$ cat config.mk
export PLATFORM = ihp-sg13g2
export DESIGN_NAME = md_iter_unit
export DESIGN_NICKNAME = d
export VERILOG_FILES = /design/src/rtl/md_iter_unit.sv
export SDC_FILE = /design/constraint.sdc
export NUM_CORES = 1
export LEC_CHECK = 0
export BUFFER_PORTS_ARGS = -buffer_cell sg13g2_buf_4
export CORE_MARGIN = 35
export CORE_UTILIZATION = 50
export DETAILED_ROUTE_END_ITERATION = 10
export GPL_ROUTABILITY_DRIVEN = 0
export PLACE_DENSITY = 0.68
export SLEW_MARGIN = 15
export SYNTH_ARGS = -nofsm -noshare
export SYNTH_HDL_FRONTEND = slang
export SYNTH_SLANG_ARGS = --single-unit
$ cat constraint.sdc
create_clock -name clk -period 4.4 [get_ports clk]
set_input_delay 0.44 -clock clk [delete_from_list [all_inputs] [get_ports clk]]
set_output_delay 0.44 -clock clk [all_outputs]
set_load 0.02 [all_outputs]
$ cat src/rtl/md_iter_unit.sv
// rtl/md_iter_unit.sv - iterative shift-add multiply / restoring divide sequencer owning HI/LO
// Optional MD_EARLY_TERM_EN: MULT leaves RUN once the remaining multiplier bits are all zero.
module md_iter_unit #(
  parameter int               XLEN    = 32,
  parameter logic [XLEN-1:0]  DIV0_LO = {XLEN{1'b1}}
) (
  input  logic            clk,
  input  logic            rst_n,
  input  logic            start,
  input  logic [2:0]      func,
  input  logic            sign,
  input  logic [XLEN-1:0] opa,
  input  logic [XLEN-1:0] opb,
  input  logic            rd_req,
  input  logic            cancel,
  output logic            busy,
  output logic            stall_req,
  output logic            done,
  output logic [XLEN-1:0] hi,
  output logic [XLEN-1:0] lo
);

  localparam int CW = $clog2(XLEN);
  localparam logic [CW-1:0] LAST = CW'(XLEN - 1);

  localparam logic [2:0] F_MULT = 3'b001;
  localparam logic [2:0] F_DIV  = 3'b010;
  localparam logic [2:0] F_MTHI = 3'b011;
  localparam logic [2:0] F_MTLO = 3'b100;

  typedef enum logic [1:0] {IDLE, RUN, FIX} state_t;

  state_t            state, state_nx;
  logic [CW-1:0]     count;
  logic              is_div, sa, sb;
  logic [XLEN-1:0]   opa_raw;
  logic [XLEN-1:0]   opb_mag;
  logic [2*XLEN-1:0] acc;
  logic [2*XLEN-1:0] mcand;

  logic              accept;
  logic [XLEN-1:0]   a_mag, b_mag;
  logic [2*XLEN-1:0] acc_mul, acc_div;
  logic [XLEN-1:0]   mplier_nx;
  logic [XLEN:0]     shifted_rem, diff;
  logic              ge, last;
  logic [2*XLEN-1:0] mul_res;
  logic [XLEN-1:0]   quo, rem, quo_res, rem_res;

  assign busy      = (state != IDLE);
  assign stall_req = busy & (rd_req | start);

  assign accept = (state == IDLE) & start & ~cancel & ((func == F_MULT) | (func == F_DIV));
  assign a_mag  = (sign & opa[XLEN-1]) ? -opa : opa;
  assign b_mag  = (sign & opb[XLEN-1]) ? -opb : opb;

  // Multiply: accumulate the left-shifting multiplicand while the multiplier shifts right.
  assign acc_mul   = acc + (opb_mag[0] ? mcand : '0);
  assign mplier_nx = opb_mag >> 1;

  // Divide: acc holds {partial remainder, dividend/quotient}; shifted remainder needs one extra bit.
  assign shifted_rem = acc[2*XLEN-1:XLEN-1];
  assign ge          = (shifted_rem >= {1'b0, opb_mag});
  assign diff        = shifted_rem - {1'b0, opb_mag};
  assign acc_div     = ge ? {diff[XLEN-1:0], acc[XLEN-2:0], 1'b1} : {acc[2*XLEN-2:0], 1'b0};

`ifdef MD_EARLY_TERM_EN
  assign last = (count == LAST) | (~is_div & (mplier_nx == '0));
`else
  assign last = (count == LAST);
`endif

  assign mul_res = (sa ^ sb) ? -acc : acc;
  assign quo     = acc[XLEN-1:0];
  assign rem     = acc[2*XLEN-1:XLEN];
  assign quo_res = (sa ^ sb) ? -quo : quo;
  assign rem_res = sa ? -rem : rem;

  always_comb begin
    state_nx = state;
    case (state)
      IDLE:    if (accept) state_nx = RUN;
      RUN:     if (cancel) state_nx = IDLE;
               else if (last) state_nx = FIX;
      FIX:     state_nx = IDLE;
      default: state_nx = IDLE;
    endcase
  end

  always_ff @(posedge clk or negedge rst_n) begin
    if (!rst_n) state <= IDLE;
    else        state <= state_nx;
  end

  always_ff @(posedge clk or negedge rst_n) begin
    if (!rst_n) begin
      count   <= '0;
      is_div  <= 1'b0;
      sa      <= 1'b0;
      sb      <= 1'b0;
      opa_raw <= '0;
      opb_mag <= '0;
      acc     <= '0;
      mcand   <= '0;
      hi      <= '0;
      lo      <= '0;
      done    <= 1'b0;
    end else begin
      done <= 1'b0;
      case (state)
        IDLE: begin
          if (accept) begin
            count   <= '0;
            is_div  <= (func == F_DIV);
            sa      <= sign & opa[XLEN-1];
            sb      <= sign & opb[XLEN-1];
            opa_raw <= opa;
            opb_mag <= b_mag;
            acc     <= (func == F_DIV) ? {{XLEN{1'b0}}, a_mag} : '0;
            mcand   <= {{XLEN{1'b0}}, a_mag};
          end else if (start && !cancel && func == F_MTHI) begin
            hi <= opa;
          end else if (start && !cancel && func == F_MTLO) begin
            lo <= opa;
          end
        end
        RUN: begin
          count <= count + 1'b1;
          if (is_div) begin
            acc <= acc_div;
          end else begin
            acc     <= acc_mul;
            mcand   <= mcand << 1;
            opb_mag <= mplier_nx;
          end
        end
        FIX: begin
          if (!cancel) begin
            done <= 1'b1;
            if (!is_div) begin
              {hi, lo} <= mul_res;
            end else if (opb_mag == '0) begin
              hi <= opa_raw;
              lo <= DIV0_LO;
            end else begin
              hi <= rem_res;
              lo <= quo_res;
            end
          end
        end
        default: ;
      endcase
    end
  end

endmodule

Word-level counts from Yosys, hierarchy flattened

Index checks and enable logic that the tools add are counted.

Register bits after elaboration: 267
Input port bits: 73
Output and inout bits: 67
Logic and storage cells: 99

Add/sub/neg operators: 8
Magnitude comparators: 1
Eq/ne operators: 15
Muxes and demuxes: 38
Bitwise gates (word level): 10
Reductions and logical operators: 15

Operators by type and width:

| kind                                          | count |
|---|---|
| 2-to-1 mux 32 bit                             | 18 |
| 2-to-1 mux 64 bit                             | 7 |
| one-hot mux 64 bit (2 select lines)           | 2 |
| one-hot mux 32 bit (2 select lines)           | 3 |
| negator 32 bit                                | 4 |
| adder 64 bit                                  | 1 |
| negator 64 bit                                | 1 |
| >= comparator 33 x 32 -> 1 bit                | 1 |
| zero test 32 bit                              | 1 |
| subtractor 32 bit                             | 1 |
| != test 2 bit, second input constant          | 5 |
| one-hot mux 5 bit (2 select lines)            | 1 |
| bitwise AND 1 bit                             | 6 |
| == test 3 x 2 -> 1 bit, second input constant | 2 |
| 2-to-1 mux 2 bit                              | 3 |
| AND reduction 2 bit                           | 3 |
| nonzero test 2 bit                            | 3 |
| adder 5 x 1 -> 5 bit, second input constant   | 1 |
| == test 5 bit, second input constant          | 1 |
| 2-to-1 mux 5 bit                              | 1 |
| AND reduction 5 bit                           | 1 |
| != test 2 x 1 -> 1 bit, second input constant | 2 |
| one-hot mux 2 bit (2 select lines)            | 1 |
| AND reduction 4 bit                           | 1 |
| 13 further kinds                              | 17 |

Logic depth before layout (Yosys ltp)

Gate-level depths: netlist of the first run.

Depth in word-level cells: 7
Gate-level depth with buffers: 21
Depth with buffers taken out: 14

Least setup slack after synthesis of the first run

No wires, ideal clock.

Path type: input -> register
From: in opb[1]
To: reg opb_mag[29]
Setup time: 119 ps
Arrival time: 2593 ps
Data required time: 4281 ps
Path slack: 1689 ps
Cell stages on the path: 19
Buffers on the path: 5
Cell sequence: buf_4 nor4_2 nand4_1 nor4_2 nand3_1 or2_1 buf_4 nor4_2 nand4_1 buf_4 or4_1 buf_2 or3_1 buf_4 nor4_2 nor2_1 xnor2_1 o21ai_1 mux2_1

Cells in the longest elaborated chain, start to end: 4

Ends and longest elaborated chain:

| element                             | line | source |
|---|---|---|
| start: declaration                  | 13   | `input logic [XLEN-1:0] opb,` |
| negator 32 bit                      | 55   | `assign b_mag = (sign & opb[XLEN-1]) ? -opb : opb;` |
| 2-to-1 mux 32 bit                   | 55   |  |
| 2-to-1 mux 32 bit                   | 112  | `if (accept) begin` |
| one-hot mux 32 bit (2 select lines) | 110  | `case (state)` |
| end signal: assignment              | 118  | `opb_mag <= b_mag;` |
| end signal: assignment              | 134  | `opb_mag <= mplier_nx;` |
| end: declaration                    | 37   | `logic [XLEN-1:0] opb_mag;` |

No other way between the ends. The select of a mux whose other input is x is not followed.
A chain may end at the register's enable or synchronous reset.

Worst setup path in the final report of the first run

From: reg opb_mag[0]
To: reg acc[49]

Cells in the longest elaborated chain, start to end: 4
Elaborated cells on any way between the ends: 7
Those cells by class: add/sub (2); order compare (1); mux (4)

Ends and longest elaborated chain:

| element                                           | line   | source |
|---|---|---|
| 2-to-1 mux 64 bit, or another cell as far along   | 58     | `assign acc_mul = acc + (opb_mag[0] ? mcand : '0);` |
| adder 64 bit or 2-to-1 mux 64 bit (tied branches) | 58, 65 |  |
| 2-to-1 mux 64 bit *                               | 129    | `if (is_div) begin` |
| one-hot mux 64 bit (2 select lines) *             | 110    |  |
| end signal: assignment                            | 119    | `acc <= (func == F_DIV) ? {{XLEN{1'b0}}, a_mag} : '0;` |
| end signal: assignment                            | 130    | `acc <= acc_div;` |
| end signal: assignment                            | 132    | `acc <= acc_mul;` |
| end: declaration                                  | 38     | `logic [2*XLEN-1:0] acc;` |

Every way passes the cells marked *; elsewhere a longest branch is shown, timed or not.

==> results of run 1 <==
[where the power goes]
group          switching (mW)  internal (mW)
Combinational            3.33           2.24
Clock                   0.830           1.65
Sequential              0.595           4.20
[critical path, delay by kind of cell (launching register included)]
family	cells	cell delay, ps
compound gates	8	1260
simple gates	4	890
buf+inv	2	440
flops	1	350
mux	1	180
xor+xnor	1	90
[cell type report]
class | instances | area, sq um | share of cell area (%)
multi-input combinational | 2688 | 27600 | 56.5
clock buffer | 50 | 2270 | 4.65
timing repair buffer | 547 | 4980 | 10.2
inverter | 157 | 855 | 1.75
sequential | 267 | 13100 | 26.8
[metrics by stage]
step | util (%) | total power, mW | hold WS (ps) | setup slack, ps | cell area, sq um
2_1_floorplan | - | 8.74 | 272 | 1690 | 45200
3_5_place_dp | 52.5 | 10.3 | 291 | 1160 | 46500
5_1_grt | 55.0 | 13.5 | 309 | 886 | 48700
3_3_place_gp | 52.5 | 10.1 | 286 | 1280 | 46500
4_1_cts | 55.0 | 12.7 | 298 | 1140 | 48700
6_report | 55.0 | 12.9 | 298 | 1030 | 48700
[cell usage after synthesis (97+ instances only)]
cell type,instances,area share (%)
inv_1,157,1.9
xor2_1,97,3.1
dfrbpq_1,267,29
a21oi_1,232,4.7
nand3_1,113,2.3
xnor2_1,225,7.2
nand2_1,351,5.6
mux2_1,136,5.5
nor2b_1,113,2.3
buf_1,419,6.7
a22oi_1,158,3.8
nor2_1,273,4.4
o21ai_1,464,9.3
[path summary, 6_finish.rpt]
kind	endpoint	slack, ps
setup / recovery	acc[49]	1030
hold / removal	hi[4]	300
setup reg to reg	acc[49]	1030
hold reg to reg	hi[4]	300
max in group asynchronous	opa_raw[13]	2720
min in group asynchronous	acc[48]	530
[logic make-up after synthesis]
| logic type | after synthesis |
|---|---|
| simple gates | 1263 |
| xor+xnor | 322 |
| compound gates | 967 |
| flops | 267 |
| mux | 136 |
| buf+inv | 641 |
[sequential cells by signal, indices dropped and copies added (netlist names)]
name / count
sb: 1
state: 2
opa_raw: 32
acc: 64
count: 5
opb_mag: 32
hi: 32
mcand: 64
sa: 1
done: 1
lo: 32
is_div: 1
[layer usage]
| layer | global-route usage (%) | wire length (microns) | share of wire [%] |
|---|---|---|---|
| Metal2 | 26.3 | 57200 | 47 |
| Metal3 | 17.7 | 54000 | 44 |
| Metal4 | 1.09 | 10300 | 8.5 |
| Metal5 | 0.0271 | 318 | 0.26 |
==> impl_metrics.yaml, run 1 <==
status:
  status: "complete, no violations"
grt:
  grt_max_degree: 9
  grt_usage_pct: 11.1
  grt_pass1_wl_mm: 180
  overflow: 0
  antenna_found_initial: 0
  grt_pass1_vias: 24400
logic_synthesis:
  synth_area_per_cell_sq_um: 12.6
  synthCells: 3596
  ys_warn_count: 1
  synthMuxAreaShare_pct: 5.46
  synthFlopType: "dfrbpq_1"
  synth_compound_area_share_pct: 21.2
  synth_comb_area_leader: "simple AND/OR/NAND/NOR gates"
  syn_area_sq_mm: 0.0452
  yosysUniqueCellTypes: 31
  synth_seq_cells: 267
  synth_fp_nets: 3669
  synth_simple_gate_area_share_pct: 24.0
  yosys.area_share.xor_xnor_pct: 10.3
  seq_area_frac_synth_pct: 28.9
floorplan:
  rows: 78
  core-area_sq_mm: 0.0886
  start_util_pct: 51.0
  ios: 140
  die_area_sq_mm: 0.137
  die_x_microns: 371
  die_h_microns: 371
  nWellTaps: 0
clock_network:
  holdBufCountCts: 0
  htreeDepth: 3
  cts_resized: 0
  cts_setup_buffers: 0
  cts_buffer_depth: 3
  clkTransAtPathRegs_ps: 30
  clock_latency_ps: 280
  cts_tree: "done"
  clock-sinks: 267
  numCtsBuffers: 43
  root_buffer: "buf_16"
route:
  first_pass_iters: 5
  wl_per_cell_microns: 32.8
  wl_mm: 122
  drtIter0Drc: 2271
  viasPerCell: 7.14
  ant_nets: 0
  num_vias: 26500
  drcViolationCount: 0
final_layout:
  stdcell_count: 3709
  drive_above_1_share_pct: 5.42
  mostFrequentLayoutCells: "o21ai_1, buf_1, nand2_1"
  fillers: 5077
  layout_commonest_cell: "o21ai_1"
  diodes: 0
  nets: 3777
  syn2layout_area_growth_pct: 7.82
critical_path:
  worstSetupEndpointType: "flip-flop"
  crit_fanout: 8
  reg2reg_depth: 16
  cp.arrival_ps: 3500
  critPathRequiredTime_ps: 4530
  worstSetupPathType: "reg -> reg"
  r2r-start: "opb_mag[0]"
  start_kind: "flip-flop"
  cp-startpoint: "opb_mag[0]"
  slowest_stage: "dfrbpq_1"
  crit_chain: "buf_1 -> buf_1 -> a21oi_1 -> nor3_1 -> and4_1 -> a22oi_1 -> or2_1 -> a21oi_1 -> nor2_1 -> o21ai_1 -> a221oi_1 -> a21oi_1 -> mux2_1 -> o21ai_1 -> xnor2_1 -> o21ai_1"
  crit_path_max_incr_delay_ps: 350
sta:
  fanout_violations: 0
  slew_violations: 0
  fin_crit_ps: 3370
  grt_setup_unrepaired: "false"
  hold_viol: 0
  finalSetupViolations: 0
  fmax_ghz: 0.297
  tightest_slew_ps: 849
  final.period_utilization_pct: 76.6
  slew_headroom_pct: 66.1
  skew_ps: 10.4
  tns_ps: 0
run:
  cap_violations: 0
hold_path:
  holdPathStages: 2
  worstHoldStart: "hi[4]"
  min_path_type: "reg -> reg"
power:
  ir_drop_mv: 6.43
  powerDensity_mw_per_mm2: 264
  p_leak_nw: 2740
placed_design:
  place_hpwl_mm: 99.4
  io_buffer_count: 139
  place_inst: 3659
Note: power is estimated with default switching activity, not from simulation.
==> run 2: changes to the inputs <==
clock period = 3.3 ns   (was 4.4 ns; I/O delays follow)
==> impl_metrics.yaml, run 2 (synthesis gave the netlist of run 1 again) <==
clock_network:
  clkTransAtPathRegs_ps: 30
  holdBufCountCts: 0
  cts_setup_buffers: 0
  cts_resized: 0
  root_buffer: "buf_16"
  cts_buffer_depth: 3
  htreeDepth: 3
  clock_latency_ps: 280
  numCtsBuffers: 43
  clock-sinks: 267
  cts_tree: "done"
sta:
  tightest_slew_ps: 538
  fmax_ghz: 0.327
  skew_ps: 11.4
  tns_ps: 0
  final.period_utilization_pct: 92.6
  fin_crit_ps: 3060
  finalSetupViolations: 0
  fanout_violations: 0
  grt_setup_unrepaired: "false"
  slew_violations: 0
  hold_viol: 0
  slew_headroom_pct: 78.6
route:
  wl_mm: 123
  metal4_length_mm: 11.2
  drtIter0Drc: 2081
  wirelength_metal2_mm: 57.8
  route.metal3.wl_mm: 53.2
  viasPerCell: 7.11
  ant_nets: 0
  wl_per_cell_microns: 32.7
  first_pass_iters: 7
  top_layer_used: "Metal5"
  drcViolationCount: 0
  num_vias: 26700
final_layout:
  reg_top3: "acc (64), mcand (64)"
  drive_above_1_share_pct: 5.99
  diodes: 0
  syn2layout_area_growth_pct: 8.81
  fin_util_pct: 55.5
  mostFrequentLayoutCells: "o21ai_1, buf_1, nand2_1"
  layout_commonest_cell: "o21ai_1"
  nets: 3824
floorplan:
  die_x_microns: 371
  nWellTaps: 0
  die_h_microns: 371
  core-area_sq_mm: 0.0886
  ios: 140
  rows: 78
  start_util_pct: 51.0
  die_area_sq_mm: 0.137
critical_path:
  cp.arrival_ps: 3210
  crit_fanout: 7
  cp_top_family: "compound AO/OA/AOI/OAI gates"
  crit_buf_inv: 3
  crit_chain: "buf_1 -> nor2_1 -> a221oi_1 -> o21ai_1 -> a21oi_1 -> nand2_1 -> a21o_1 -> nand3_1 -> and4_1 -> a21oi_1 -> a21o_1 -> buf_8 -> buf_1 -> nor2_1 -> xor2_1 -> a221oi_1 -> o21ai_1"
  worstSetupEndpointType: "flip-flop"
  critPathRequiredTime_ps: 3450
  crit_path_max_incr_delay_ps: 250
  slowest_stage: "dfrbpq_1"
  worstSetupPathType: "reg -> reg"
  start_kind: "flip-flop"
grt:
  grt_usage_pct: 11.2
  grt_max_degree: 9
  antenna_found_initial: 0
  overflow: 0
  grt_pass1_vias: 24900
  grt_pass1_wl_mm: 183
placed_design:
  io_buffer_count: 139
  place_hpwl_mm: 101
power:
  ir_drop_mv: 6.30
  p_leak_nw: 2720
  powerDensity_mw_per_mm2: 351
hold_path:
  min_path_type: "in -> reg"
status:
  status: "complete, no violations"
run:
  cap_violations: 0
## run 2: path summary, 6_finish.rpt
path | startpoint | endpoint | slack, ps | depth (start not counted)
min | opb[31] | opb_mag[31] | 250 | 3
min reg2reg | count[0] | count[0] | 300 | 1
min in group asynchronous | rst_n | opb_mag[5] | 490 | 2
max in group asynchronous | rst_n | mcand[5] | 1910 | 5
max | acc[36] | acc[36] | 240 | 17
max reg2reg | acc[36] | acc[36] | 240 | 17
## run 2: power by group
part | switching (mW) | internal, mW
Combinational | 4.48 | 3.09
Clock | 1.09 | 2.20
Sequential | 0.813 | 5.59
Total | 6.38 | 10.9
## run 2: per-layer routing
metal	vias to the layer above	global-route usage, %
Metal1	12700	-
Metal2	12400	27.1
Metal3	1518	17.4
Metal4	53	1.26
Metal5	-	0.104
## run 2: stage by stage
stage | area, sq um | setup WS, ps | hold slack [ps] | instances | power [mW]
final | 49200 | 243 | 251 | 3756 | 17.3
after global routing | 49200 | 48.7 | 213 | 3756 | 18.1
after CTS | 49200 | 277 | 201 | 3756 | 17.1
after detailed placement | 46900 | 297 | 294 | 3706 | 13.8
after global placement | 46900 | 392 | 287 | 3706 | 13.6
after floorplan | 45200 | 699 | 272 | 3596 | 11.7
## run 2: area by class of cell
class                   instances  area (sq um)
clock buffers                  50          2270
fillers                      5063         39400
inverters                     157           855
multi-input cells            2688         27600
flip-flops and latches        267         13100
repair buffers                594          5430
## run 2: worst min-delay path: cells and delay by family
family	cells	cell delay (ps)
AOI/OAI and AO/OA	1	50
buffers and inverters	1	70
and+or+nand+nor	1	40
==> run 3: changes to the inputs <==
ABC_AREA = 1   (was unset)
clock period = 3.5 ns   (was 3.3 ns; I/O delays follow)
==> impl_metrics.yaml, run 3 <==
hold_path:
  holdPathStages: 2
  hold_path_end: "done"
  min_path_type: "in -> reg"
  worstHoldStart: "cancel"
critical_path:
  crit_path_max_incr_delay_ps: 180
  r2r-start: "acc[1]"
  cp.arrival_ps: 3810
  worstSetupPathType: "reg -> reg"
  slowest_stage: "dfrbpq_2"
  start_kind: "flip-flop"
  rrSetupSlack_ps: -170
  worstReg2RegEnd: "lo[17]"
  crit_fanout: 3
  critPathRequiredTime_ps: 3640
  crit_top_cell: "buf_1"
  worstSetupEndpointType: "flip-flop"
  reg2reg_depth: 41
final_layout:
  seq_area_sq_mm: 0.0131
  diodes: 0
  layout_commonest_cell: "buf_1"
  design_area_sq_mm: 0.0464
  drive_above_1_share_pct: 13.6
  fin_util_pct: 60.2
  reg_top3: "acc (64), mcand (64)"
  nets: 3848
  syn2layout_area_growth_pct: 19.1
  multiInputGateArea_sq_mm: 0.0215
  fillers: 4292
  stdcell_count: 3780
  mostFrequentLayoutCells: "buf_1, inv_1, a21oi_1"
grt:
  gr-usage-metal2_pct: 27.8
  grt_util_metal4_pct: 1.07
  gr-max-usage-layer: "Metal2"
  grt_pass1_vias: 23000
  grt_usage_pct: 11.0
  antenna_found_initial: 0
  overflow: 0
  grt_pass1_wl_mm: 161
  grt_max_degree: 9
  metal3_usage_pct: 16.5
floorplan:
  die_area_sq_mm: 0.122
  ios: 140
  die_x_microns: 349
  core-area_sq_mm: 0.0770
  rows: 73
  nWellTaps: 0
  die_h_microns: 349
  start_util_pct: 50.6
clock_network:
  cts_tree: "done"
  root_buffer: "buf_16"
  cts_buffer_depth: 3
  numCtsBuffers: 43
  clkTransAtPathRegs_ps: 30
  htreeDepth: 3
  clock-sinks: 267
  clock_latency_ps: 280
route:
  ant_nets: 0
  first_pass_iters: 5
  viasPerCell: 6.51
  drcViolationCount: 0
  drtIter0Drc: 1823
  num_vias: 24600
  wl_mm: 108
  wl_per_cell_microns: 28.5
logic_synthesis:
  synth_top_cell_by_area: "dfrbpq_1"
  synthFlopType: "dfrbpq_1"
  netlist.area_leader.share_pct: 33.6
  yosysUniqueCellTypes: 35
  synth_commonest_cells: "a21oi_1, inv_1, nand2_1, o21ai_1, nor2_1"
  synthCells: 3226
  seq_area_frac_synth_pct: 33.6
  synthTopCellsByArea: "dfrbpq_1, a21oi_1, o21ai_1"
  synth_area_per_cell_sq_um: 12.1
  synth_most_common_cell: "a21oi_1"
  syn_area_sq_mm: 0.0389
  ys_warn_count: 1
  synth_fp_nets: 3299
  synth_seq_cells: 267
run:
  cap_violations: 0
power:
  p_leak_nw: 2170
  report.power.total_mw: 14.8
  ir_drop_mv: 9.06
  powerDensity_mw_per_mm2: 319
sta:
  fmax_ghz: 0.273
  fin_ws_ps: -166
  finalSetupViolations: 33
  skew_ps: 13.9
  final.period_utilization_pct: 105
  tightest_slew_ps: 556
  hold_viol: 0
  slew_violations: 0
  fin_crit_ps: 3670
  fanout_violations: 0
  grt_setup_unrepaired: "true"
  slew_headroom_pct: 77.8
placed_design:
  place_hpwl_mm: 84.1
  placed_cell_area_sq_mm: 0.0418
  pre_cts_ws_ps: -110
  io_buffer_count: 139
  place_inst: 3541
status:
  status: "finished with violations"
  violations: "setup timing"
[run 3: changes by cell type after synthesis, sizes merged, moves of 113 or more]
cell,before,now
buf,484,253
mux2,136,6
a21oi,232,417
nand3,113,226
o21ai,464,346
xnor2,225,103
inv,157,443
[run 3: area by class of cell]
type,count,area share [%]
Sequential cell,267,28.2
Timing Repair Buffer,758,15.1
Clock buffer,50,4.89
Multi-Input combinational cell,2262,46.4
Inverter,443,5.39
[run 3: logic make-up (layout without fill, tap and decap cells)]
logic type	after synthesis	after routing	share of synthesized area, %
AND/OR/NAND/NOR	1190	1190	25.7
AO/OA/AOI/OAI	949	949	23.2
buffers and inverters	697	1251	12.8
flip-flops	267	267	33.6
XOR/XNOR	117	117	4.36
multiplexers	6	6	0.280
[run 3: routing by layer]
layer   share of wire, %  routed length, microns
Metal2                50                   54200
Metal3                41                   44400
Metal4               8.5                    9200
Metal5             0.046                      50
[run 3: per-stage QoR]
step                      hold slack [ps]  TNS (ps)
final                                 233     -1060
after global routing                  178    -18940
after floorplan                       266         0
after CTS                             174     -42.1
after global placement                275      -696
after detailed placement              279     -2220
[run 3: how the worst max path moves through the flow]
stage | endpoint | start | slack, ps
after floorplan | acc[31] | opa[1] | 240
after global placement | hi[26] | acc[1] | -70
after detailed placement | hi[10] | acc[2] | -110
after CTS | lo[9] | acc[0] | -20
after global routing | lo[17] | acc[1] | -430
final | lo[17] | acc[1] | -170
[run 3: timing repair]
action                                  4_1_cts  5_1_grt
endpoints found under the setup margin       54       75
gates cloned                                  0        0
hold buffers                                  0        0
endpoints found under the hold margin         0        0
setup buffers                               113      109
pin swaps                                    16       87
resized for setup                            16      170
[run 3: report_power, final]
part           internal (mW)  switching, mW
sequential              5.25          0.517
combinational           2.26           3.64
clock                   2.08           1.05
total                   9.59           5.21
[run 3: critical path, delay by kind of cell (launching register included)]
kind / cells / cell delay (ps)
buffers and inverters: 26 / 1840
flip-flops: 1 / 180
AO/OA/AOI/OAI: 2 / 190
XOR/XNOR: 1 / 100
AND/OR/NAND/NOR: 12 / 1250
